--- config.mk ---
export PLATFORM = ihp-sg13g2
export DESIGN_NAME = mux_rr_arbiter
export DESIGN_NICKNAME = d
export VERILOG_FILES = /design/src/rtl/mux_rr_arbiter.sv
export SDC_FILE = /design/constraint.sdc
export NUM_CORES = 1
export LEC_CHECK = 0
export BUFFER_PORTS_ARGS = -buffer_cell sg13g2_buf_4
export CAP_MARGIN = 20
export CELL_PAD_IN_SITES_DETAIL_PLACEMENT = 0
export CELL_PAD_IN_SITES_GLOBAL_PLACEMENT = 1
export CORE_MARGIN = 20
export CORE_UTILIZATION = 45
export CTS_CLUSTER_SIZE = 7
export DETAILED_ROUTE_END_ITERATION = 6
export PLACE_DENSITY = 0.89
export SETUP_SLACK_MARGIN = 0.2
export SYNTH_ARGS = -nofsm -noshare
export SYNTH_HDL_FRONTEND = slang
export SYNTH_SLANG_ARGS = --single-unit
export TNS_END_PERCENT = 50
--- constraint.sdc ---
create_clock -name clk -period 1.85 [get_ports clk]
set_input_delay 0.185 -clock clk [delete_from_list [all_inputs] [get_ports clk]]
set_output_delay 0.185 -clock clk [all_outputs]
set_load 0.02 [all_outputs]
--- src/rtl/mux_rr_arbiter.sv ---
// mux_rr_arbiter: round-robin arbiter that shares a 16:1 single-bit mux among 16 requesters
//
// Grants one requester at a time for a burst of up to MAX_BURST cycles. It drives the mux
// selector and captures the mux output as a tagged sample stream.
//
// Ports:
//   clk          - clock, rising edge
//   rst_n        - asynchronous active-low reset
//   req[15:0]    - request per requester (bit i requests mux input i)
//   mux_out      - combinational output of the mux addressed by sel
//   sel[3:0]     - registered mux selector
//   gnt[15:0]    - registered one-hot grant, zero when no grant is active
//   busy         - high while a grant is active (state GRANT)
//   sample_valid - one-cycle strobe qualifying sample_data / sample_src
//   sample_data  - captured mux_out
//   sample_src   - index of the requester whose bit was captured
module mux_rr_arbiter #(
   parameter int MAX_BURST = 4
) (
   input  logic        clk,
   input  logic        rst_n,
   input  logic [15:0] req,
   input  logic        mux_out,
   output logic [3:0]  sel,
   output logic [15:0] gnt,
   output logic        busy,
   output logic        sample_valid,
   output logic        sample_data,
   output logic [3:0]  sample_src
);

   localparam int CW = $clog2(MAX_BURST + 1);

   typedef enum logic [1:0] {IDLE, GRANT, GAP} state_t;

   state_t        state, state_nx;
   logic [3:0]    ptr, win;
   logic [CW-1:0] cnt;
   logic          take, done;

   // Scan downward in priority so the requester closest to ptr (offset 0) is assigned last and wins.
   always_comb begin
      win = ptr;
      for (int i = 15; i >= 0; i--)
         if (req[ptr + 4'(i)]) win = ptr + 4'(i);
   end

   // A dropped request ends the burst without a sample, even on the burst-limit cycle.
   assign take = (state == GRANT) && req[sel];
   assign done = !req[sel] || (cnt == CW'(MAX_BURST));
   assign busy = (state == GRANT);

   always_comb begin
      state_nx = state;
      state_nx = (state == IDLE)  ? (|req ? GRANT : IDLE) :
                 (state == GRANT) ? (done ? GAP : GRANT)  : IDLE;
   end

   always_ff @(posedge clk or negedge rst_n) begin
      if (!rst_n) state <= IDLE;
      else        state <= state_nx;
   end

   always_ff @(posedge clk or negedge rst_n) begin
      if (!rst_n) begin
         sel          <= '0;
         gnt          <= '0;
         ptr          <= '0;
         cnt          <= '0;
         sample_valid <= 1'b0;
         sample_data  <= 1'b0;
         sample_src   <= '0;
      end else begin
         sample_valid <= take;
         if (take) begin
            sample_data <= mux_out;
            sample_src  <= sel;
         end
         if (state == IDLE && |req) begin
            sel <= win;
            gnt <= 16'd1 << win;
            cnt <= CW'(1);
         end
         if (state == GRANT) begin
            if (done) begin
               gnt <= '0;
               ptr <= sel + 4'd1;
            end else begin
               cnt <= cnt + CW'(1);
            end
         end
      end
   end

endmodule

---- Word level (Yosys, flattened, before mapping) ----
Index checks and enable logic that the tools add are counted.
Widths: inputs -> output; s select.
word-level totals
  register bits ........................... 35
  output and inout bits ................... 27
  logic and storage cells ................. 112
  input bits .............................. 19
cells by class
  order comparisons ....................... 17
  reductions and logical operators ........ 7
  shifts and indexed selects .............. 1
  $add $sub $neg .......................... 17
  mux-type cells .......................... 60
  eq/ne operators ......................... 2
operators by type and width
  operator              count
  $lt 4x5->1 const B    17
  $bmux 1 s4            17
  $mux 4                16
  $mux 16               3
  $add 4x4->4 const B   8
  $mux 1                18
  $add 4x3->4 const B   4
  $reduce_or 16->1      1
  $shl 1x4->16 const A  1
  $mux 3                3
  $add 4x1->4 const B   2
  $add 4x2->4 const B   2
  $mux 2                3
  $add 3x1->3 const B   1
  $eq 3x3->1 const B    1
  $eq 2x1->1 const B    1
  $logic_and 1x1->1     2
  $logic_not 2->1       1
  $reduce_and 2->1      1
  $logic_not 1->1       1
  $logic_or 1x1->1      1

---- Logic depth before layout (Yosys ltp) ----
Gate-level depths: netlist (run 1).
  depth after elaboration ................. 23
  gate-level depth with buffers ........... 14
  depth with buffers taken out ............ 9

---- Worst setup path before layout (run 1) ----
Ideal clock, no wire load.
  path kind ............................... register -> register
  start ................................... register ptr[0]
  end ..................................... register gnt[2]
  arrival time ............................ 1763 ps
  buffers on the path ..................... 4
  period minus slack after synthesis ...... 1897 ps
  setup time .............................. 134 ps
  slack ................................... -47 ps
  data required time ...................... 1716 ps
  cell stages (with the launch flop) ...... 12
  path through ............................ dfrbpq_1 buf_8 buf_16 buf_8 buf_1 mux4_1 nor3_1 nand3_1 a221oi_1 xnor2_1 nand3_1 o21ai_1
between the ends
  word-level cells in the longest chain between the ends .. 23
  elaborated cells on any way between the ends .. 67
  classes of those cells .................. add/sub: 15; shift: 1; mux: 51
RTL lines
  what                          line  text
  from (decl)                   37    logic [3:0] ptr, win;
  from (signal assigned)        87    ptr <= sel + 4'd1;
  $add 4x4->4                   45    if (req[ptr + 4'(i)]) win = ptr + 4'(i);
  $bmux 1 s4                    45
  $mux 1 (not written as such)  45
  $mux 4 (15 in a row)          45
  $mux 4 (*)                    45
  $shl 1x4->16 (*)              81    gnt <= 16'd1 << win;
  $mux 16 (*)                   79    if (state == IDLE && |req) begin
  $mux 16                       85    if (done) begin
  $mux 16 (*)                   84    if (state == GRANT) begin
  to (signal assigned)          81
  to (decl)                     25    output logic [15:0] gnt,
Every way passes the cells marked *; elsewhere a longest branch is shown, timed or not. The select of a mux whose other input is x is not followed.
A chain may end at the register's enable or synchronous reset.

---- Worst setup path after layout (run 1) ----
  start ................................... register ptr[1]
  end ..................................... register sel[2]
between the ends
  word-level cells in the longest chain between the ends .. 19
  elaborated cells on any way between the ends .. 63
  classes of those cells .................. add/sub: 15; mux: 48
RTL lines
  what                          line  text
  $add 4x4->4                   45
  $bmux 1 s4                    45
  $mux 1 (not written as such)  45
  $mux 4 (15 in a row)          45
  $mux 4 (*)                    45
  to (signal assigned)          80    sel <= win;
  to (decl)                     24    output logic [3:0] sel,
Marks and branches as above.

==> flow_summary.toml, run 1 <==
[sta]
worstMarginPinSlew_ns = 0.272
fmax_mhz = 468
drv_fanout = 0
period_needed_ns = 2.14
final.period_utilization_pct = 116
slew-limit-headroom_pct = 89.1
rsz0062_at_grt = "true"
setup_slack_ns = -0.288
hold_ws_ns = 0.158
hold_viol = 0
slew_violations = 0
finalSetupViolations = 20
finClkSkew_ns = 0.00997

[finish]
mostFrequentLayoutCells = "buf_1 (181), buf_4 (63), nand2_1 (55), o21ai_1 (51), mux4_1 (50)"
area_growth_pct = 31.5
final_nets = 754
drive_gt1_share_pct = 19.2
final_common_cell = "buf_1"
fin_area_um2 = 10400
antenna_cells = 0
utilization_pct = 61.1
instances_no_fill = 738

[floorplanning]
rows = 34
fp.dieArea_um2 = 29700
die_h_um = 172
die_w_um = 172
start_util_pct = 46.5
n_tap_cell = 0
top_level_ports = 46
core_area_um2 = 17000

[outcome]
violations = "setup timing"
status = "finished with violations"

[routing]
final_antenna_net_count = 0
first_pass_iters = 5
via_per_inst = 6.87
metal3_length_mm = 8.31
highest_layer = "Metal5"
dr.first_iter.drc_count = 469
wl_metal2_mm = 11.1
drc = 0
wirelength_mm = 21.9
wl_per_cell_um = 29.6
vias = 5070
wl_metal4_mm = 2.47

[clock_tree]
clk_path_buf_depth = 2
cts.clk_slew.worst_paths_ns = 0.05
clkLatencyLatePin_ns = 0.22
htree_levels = 3
cts_buffers = 9
cts-root-buf = "buf_4"
cts_tree = "done"
clock-sinks = 35

[global_route]
grt_pass1_vias = 4818
grt-ovfl-total = 0
grt_usage_pct = 9.93
grt_max_degree = 9
antenna_found_initial = 0
grt_pass1_wl_mm = 33.4

[placement]
dpl.cell_count = 678
postPlaceCellArea_um2 = 9640
numPortBuffers = 45
gp_congestion = 0.515
dp_hpwl_mm = 17.5

[critical_path]
cp_data_arrival_time_ns = 2.25
crit_fanout = 7
startpoint_type = "register"
path_class = "reg -> reg"
endpoint_kind = "register"
cp_data_required_time_ns = 1.96

[logic_synthesis]
syn_area_um2 = 7890
ys_ff_latch = 35
syn_nets = 512
seq_area_frac_synth_pct = 21.7
avgSynthCellArea_um2 = 16.0
synth_cells = 493
synth_cell_types = 33
synth_ff_type = "dfrbpq_1"
yosysWarnings = 1

[job]
cap_violations = 0

[worst_hold_path]
hp-class = "in -> async"
[per-stage QoR]
stage / setup slack (ns) / setup TNS [ns]
after floorplan: 0.0180 / 0
after global placement: -0.252 / -3.83
after detailed placement: -0.348 / -5.49
after CTS: -0.234 / -3.81
after global routing: -0.416 / -7.37
final: -0.288 / -5.00
[layer usage]
metal	GRT usage, %	up-vias
Metal4	1.17	5
Metal3	13.4	343
Metal5	0	-
Metal2	27.0	2340
Metal1	-	2382
[timing repair]
item | in CTS | in global routing
endpoints found under the setup margin | 20 | 27
gates resized for setup | 26 | 14
pin swaps | 32 | 16
setup buffers | 35 | 11
hold buffers | 0 | 0
[layout make-up]
type	instances	area (um^2)
Inverter	28	161
Timing Repair Buffer	288	2930
Clock buffer	9	131
Sequential cell	35	1720
Clock inverter	5	27.2
Fill cell	901	6600
Multi-Input combinational cell	373	5400
[sequential cells by signal, summed over array words and instances (netlist names)]
signal and flops:
sample_data 1, cnt 3, ptr 4, sel 4, sample_valid 1, gnt 16, state 2, sample_src 4
[logic make-up (layout without fill, tap and decap cells)]
logic type,Yosys count,in the layout,synth area share [%]
flip-flops,35,35,21.7
buffers and inverters,85,330,10.5
AND/OR/NAND/NOR,160,160,17.6
XOR/XNOR,16,16,2.94
AO/OA/AOI/OAI,108,108,14.1
multiplexers,89,89,33.1
[cell usage after synthesis, types with 3 or more instances]
cell	n	area share (%)
a21o_1	9	1.4
a21oi_1	23	2.6
a221oi_1	14	2.6
a22oi_1	11	1.5
and2_1	13	1.5
and4_1	3	0.55
buf_1	27	2.5
buf_2	17	2.0
buf_4	3	0.55
buf_8	8	2.4
dfrbpq_1	35	22
inv_1	25	1.7
inv_2	3	0.28
mux2_1	39	9.0
mux4_1	50	24
nand2_1	59	5.4
nand2b_1	8	0.92
nand3_1	13	1.5
nand3b_1	5	0.81
nand4_1	8	1.1
nor2_1	26	2.4
nor2b_1	5	0.58
nor3_1	5	0.58
nor4_1	4	0.55
o21ai_1	51	5.9
or2_1	3	0.35
or3_1	4	0.64
xnor2_1	14	2.6
[worst paths after layout]
check	startpoint	end	slack, ns	depth (start not counted)
max in group asynchronous	rst_n	state[1]	1.15	3
min in group clk	mux_out	sample_data	0.16	2
min	rst_n	gnt[11]	0.16	1
max	ptr[1]	sel[2]	-0.29	13
min reg2reg	gnt[4]	gnt[4]	0.29	2
max reg2reg	ptr[1]	sel[2]	-0.29	13
[critical path, cell delays in order (launching register included)]
cell and delay [ns]:
dfrbpq_2 0.23, buf_8 0.11, buf_16 0.08, mux4_1 0.30, mux4_1 0.30, buf_8 0.12
o21ai_1 0.12, and3_1 0.16, nor3_1 0.04, o21ai_1 0.17, buf_1 0.13, buf_1 0.08
a21oi_2 0.06, a21o_1 0.11
Power of run 1 is not shown: default switching activity piles up to over one toggle a cycle in this logic, so the estimate is an artifact.
==> run 2: changes to the inputs <==
- BUFFER_PORTS_ARGS: -buffer_cell sg13g2_buf_4 -> -buffer_cell sg13g2_buf_2
==> flow_summary.toml, run 2 (synthesis gave the netlist of run 1 again) <==
[routing]
dr.first_iter.drc_count = 428
wirelength_mm = 21.6
final_antenna_net_count = 0
via_per_inst = 6.67
vias = 5131
drc = 0
first_pass_iters = 5
wl_per_cell_um = 28.1

[sta]
final.period_utilization_pct = 121
finClkSkew_ns = 0.00568
slew_violations = 0
worstMarginPinSlew_ns = 0.327
setup_slack_ns = -0.382
finalSetupTns_ns = -6.20
rsz0062_at_grt = "true"
finalSetupViolations = 20
hold_viol = 0
slew-limit-headroom_pct = 87.0
drv_fanout = 0
fmax_mhz = 448
period_needed_ns = 2.23

[global_route]
grt_max_degree = 9
antenna_found_initial = 0
grt_pass1_wl_mm = 32.5
metal2_usage_pct = 25.7
grtUsagemetal3_pct = 13.4
grt_pass1_vias = 4865
grt-busiest-layer = "Metal2"
grtUsagemetal4_pct = 0.373
grt-ovfl-total = 0
grt_usage_pct = 9.48

[clock_tree]
clkLatencyLatePin_ns = 0.22
cts_buffers = 9
holdBufCountCts = 0
cts-root-buf = "buf_4"
clk_path_buf_depth = 2
cts.clk_slew.worst_paths_ns = 0.04
clock-sinks = 35
htree_levels = 3
cts_tree = "done"

[placement]
dp_slack_ns = -0.333
dp_hpwl_mm = 16.7
gp_congestion = 0.538
dpl.cell_count = 693
numPortBuffers = 45

[critical_path]
crit_fanout = 7
crit_path_cell_trace = "buf_8, nand3_1, buf_1, buf_2, buf_2, buf_1, buf_1, buf_1, buf_1, buf_2, buf_2, buf_2, buf_2, nand2_2, a221oi_1, nand4_1, and4_1, o21ai_1, buf_2, nand3_1, buf_4, o21ai_1"
cp_data_arrival_time_ns = 2.32
endpoint_kind = "register"
cp_data_required_time_ns = 1.94
path_class = "reg -> reg"
cp_slowest_cell = "dfrbpq_2"
slowest_delay_ns = 0.21
path_common_cell = "buf_2"
startpoint_type = "register"

[floorplanning]
fp.dieArea_um2 = 29700
start_util_pct = 46.5
n_tap_cell = 0
top_level_ports = 46
die_h_um = 172
rows = 34
core_area_um2 = 17000
die_w_um = 172

[finish]
registers.top_by_ff_count = "gnt"
final_common_cell = "buf_1"
final_nets = 785
mostFrequentLayoutCells = "buf_1 (205), buf_2 (85), nand2_1 (54), o21ai_1 (51), mux4_1 (50)"
instances_no_fill = 769
final.fill_count = 877
area_growth_pct = 31.0
largest_reg_flops = 16
antenna_cells = 0
drive_gt1_share_pct = 19.2

[outcome]
status = "finished with violations"
violations = "setup timing"

[job]
cap_violations = 0

[worst_hold_path]
hp-class = "in -> reg"
run 2: path summary, 6_finish.rpt:
check	depth (start not counted)	endpoint	start	slack, ns
setup / recovery	22	gnt[0]	ptr[1]	-0.38
hold / removal	2	sample_data	mux_out	0.16
setup reg to reg	22	gnt[0]	ptr[1]	-0.38
hold reg to reg	2	gnt[3]	gnt[3]	0.28
max in group asynchronous	3	sample_src[1]	rst_n	1.20
min in group asynchronous	1	gnt[11]	rst_n	0.17
run 2: worst max-delay path: cells and delay by family, from the launching register on:
kind	cells	cell delay, ns
buf+inv	14	1.15
simple gates	5	0.46
compound gates	3	0.29
flops	1	0.21
run 2: metal layers:
| metal | wire length (um) | vias up | part of all wire (%) |
|---|---|---|---|
| Metal3 | 8340 | 328 | 39 |
| Metal1 | - | 2441 | - |
| Metal2 | 10900 | 2360 | 51 |
| Metal4 | 2310 | 2 | 11 |
| Metal5 | 13 | - | 0.060 |
run 2: stage by stage:
stage | cell area [um^2] | utilization [%] | hold slack (ns)
after floorplan | 7950 | - | 0.282
after global placement | 9450 | 55.7 | 0.271
after detailed placement | 9450 | 55.7 | 0.275
after CTS | 10000 | 59.0 | 0.151
after global routing | 10300 | 60.9 | 0.138
final | 10300 | 60.9 | 0.155
run 2: final cells by class:
class	instances	area [um^2]	area share [%]
inverter	28	163	1.58
multi-input combinational	373	5400	52.2
clock buffer	9	131	1.26
timing repair buffer	319	2900	28.0
sequential	35	1720	16.6
clock inverter	5	27.2	0.263
run 2: repair_timing:
item,in CTS,in global routing
setup buffers,36,26
setup endpoints to repair,20,20
pin swaps,30,21
gates resized for setup,26,24
cloned,0,0
Power of run 2 is left out for the same reason.
==> run 3: changes to the inputs <==
- ABC_AREA: default -> 1
- CORE_UTILIZATION: 45 -> 41
==> flow_summary.toml, run 3 <==
[outcome]
status = "finished with violations"
violations = "setup timing"

[sta]
drv_fanout = 0
worstMarginPinSlew_ns = 0.223
finClkSkew_ns = 0.00563
slew_violations = 0
final.period_utilization_pct = 128
slew-limit-headroom_pct = 91.1
fmax_mhz = 423
setup_slack_ns = -0.515
finalSetupViolations = 20
hold_viol = 0
period_needed_ns = 2.36
rsz0062_at_grt = "true"

[finish]
final_nets = 779
drive_gt1_share_pct = 23.3
mostFrequentLayoutCells = "buf_1 (184), nand2_1 (100), nand2_2 (70), nand3_1 (62), a21oi_1 (54)"
registers.top_by_ff_count = "gnt"
fin_area_um2 = 8160
largest_reg_flops = 16
final_common_cell = "buf_1"
utilization_pct = 57.3
antenna_cells = 0
area_growth_pct = 34.0
instances_no_fill = 765

[global_route]
grt-ovfl-total = 0
grt_pass1_wl_mm = 24.8
grt_usage_pct = 8.01
grt_max_degree = 9
grt_pass1_vias = 4251
antenna_found_initial = 0

[floorplanning]
fp.dieArea_um2 = 26200
rows = 31
n_tap_cell = 0
top_level_ports = 46
core_area_um2 = 14200
die_w_um = 162
start_util_pct = 42.8
die_h_um = 162

[placement]
postPlaceCellArea_um2 = 7600
dp_hpwl_mm = 12.6
dpl.cell_count = 724
dp_slack_ns = -0.596
numPortBuffers = 45
gp_congestion = 0.534

[routing]
first_pass_iters = 4
final_antenna_net_count = 0
dr.first_iter.drc_count = 281
drc = 0
vias = 4277
wirelength_mm = 15.2
wl_per_cell_um = 19.9
via_per_inst = 5.59

[job]
cap_violations = 0

[logic_synthesis]
yosys.area.top_type = "dfrbpq_1"
yosysWarnings = 1
synth_cell_types = 32
seq_area_frac_synth_pct = 28.2
synth_top_area_share_pct = 28.2
yosysMostFrequentCell = "nand2_1"
syn_area_um2 = 6090
synthTopCellsByArea = "dfrbpq_1 (28%), nand2_1 (15%), nand3_1 (9.2%), a21oi_1 (8.5%), nand2_2 (7.7%)"
synth_cells = 522
synth_common_cells = "nand2_1 (127), nand3_1 (62), a21oi_1 (57)"
synth_ff_type = "dfrbpq_1"
ys_ff_latch = 35
avgSynthCellArea_um2 = 11.7
syn_nets = 541

[clock_tree]
cts.clk_slew.worst_paths_ns = 0.04
holdBufCountCts = 0
clk_path_buf_depth = 2
cts_buffers = 9
htree_levels = 3
clkLatencyLatePin_ns = 0.22
cts_tree = "done"
clock-sinks = 35
cts-root-buf = "buf_4"

[critical_path]
startpoint_type = "register"
path_class = "reg -> reg"
slowest_delay_ns = 0.24
cp_data_required_time_ns = 1.94
cp_data_arrival_time_ns = 2.46
path_common_cell = "nand2_2"
cp_slowest_cell = "dfrbpq_2"
crit_fanout = 6
endpoint_kind = "register"

[worst_hold_path]
hp-class = "in -> reg"
## run 3: cell count changes in the layout (fill, tap and decap cells not counted), moves of 32 or more
cell     previous run  this run
nand2_1            54       100
a21oi_1            21        54
nand3_1            13        62
nand2_2             5        70
buf_2              85        52
mux2_1             36         4
mux4_1             50         0
## run 3: cells by family after synthesis
kind of cell | count (synthesis) | share of synthesized area (%)
AND/OR/NAND/NOR | 305 | 42.7
AO/OA/AOI/OAI | 95 | 14.9
buffers and inverters | 72 | 10.5
flip-flops | 35 | 28.2
XOR/XNOR | 11 | 2.62
multiplexers | 4 | 1.19
## run 3: area by class of cell
class | instances | area (um^2)
Multi-Input combinational cell | 415 | 3860
Clock inverter | 5 | 27.2
Inverter | 51 | 307
Sequential cell | 35 | 1720
Clock buffer | 11 | 145
Fill cell | 840 | 6070
Timing Repair Buffer | 248 | 2100
## run 3: worst max-delay path, delay by kind of cell (launching register included)
family                 cells  cell delay (ns)
flip-flops                 1             0.24
AND/OR/NAND/NOR           24             1.45
AO/OA/AOI/OAI              2             0.17
buffers and inverters      4             0.39
## run 3: metal layers
metal | wire, um | track usage [%] | part of all wire, %
Metal5 | 0 | 0 | 0
Metal4 | 1240 | 0.609 | 8.1
Metal3 | 6240 | 11.7 | 41
Metal2 | 7750 | 20.9 | 51
## run 3: per-stage QoR
step | setup TNS [ns] | hold slack (ns)
after global routing | -13.87 | 0.156
after CTS | -8.83 | 0.164
final | -9.38 | 0.169
after global placement | -7.73 | 0.280
after detailed placement | -9.94 | 0.282
after floorplan | -2.51 | 0.274
## run 3: worst paths after layout
check	startpoint	endpoint	slack, ns	depth (start not counted)
worst max-delay path	ptr[0]	gnt[12]	-0.51	30
worst min register to register	sample_src[0]	sample_src[0]	0.29	2
worst max register to register	ptr[0]	gnt[12]	-0.51	30
max in group asynchronous	rst_n	sample_data	1.16	3
min in group asynchronous	rst_n	gnt[12]	0.20	1
worst min-delay path	mux_out	sample_data	0.17	2
## run 3: what timing repair did
action,CTS,global route
setup endpoints to repair,20,20
gates resized for setup,23,22
pin swaps,22,35
setup buffers,19,6
Power of run 3 is left out for the same reason.
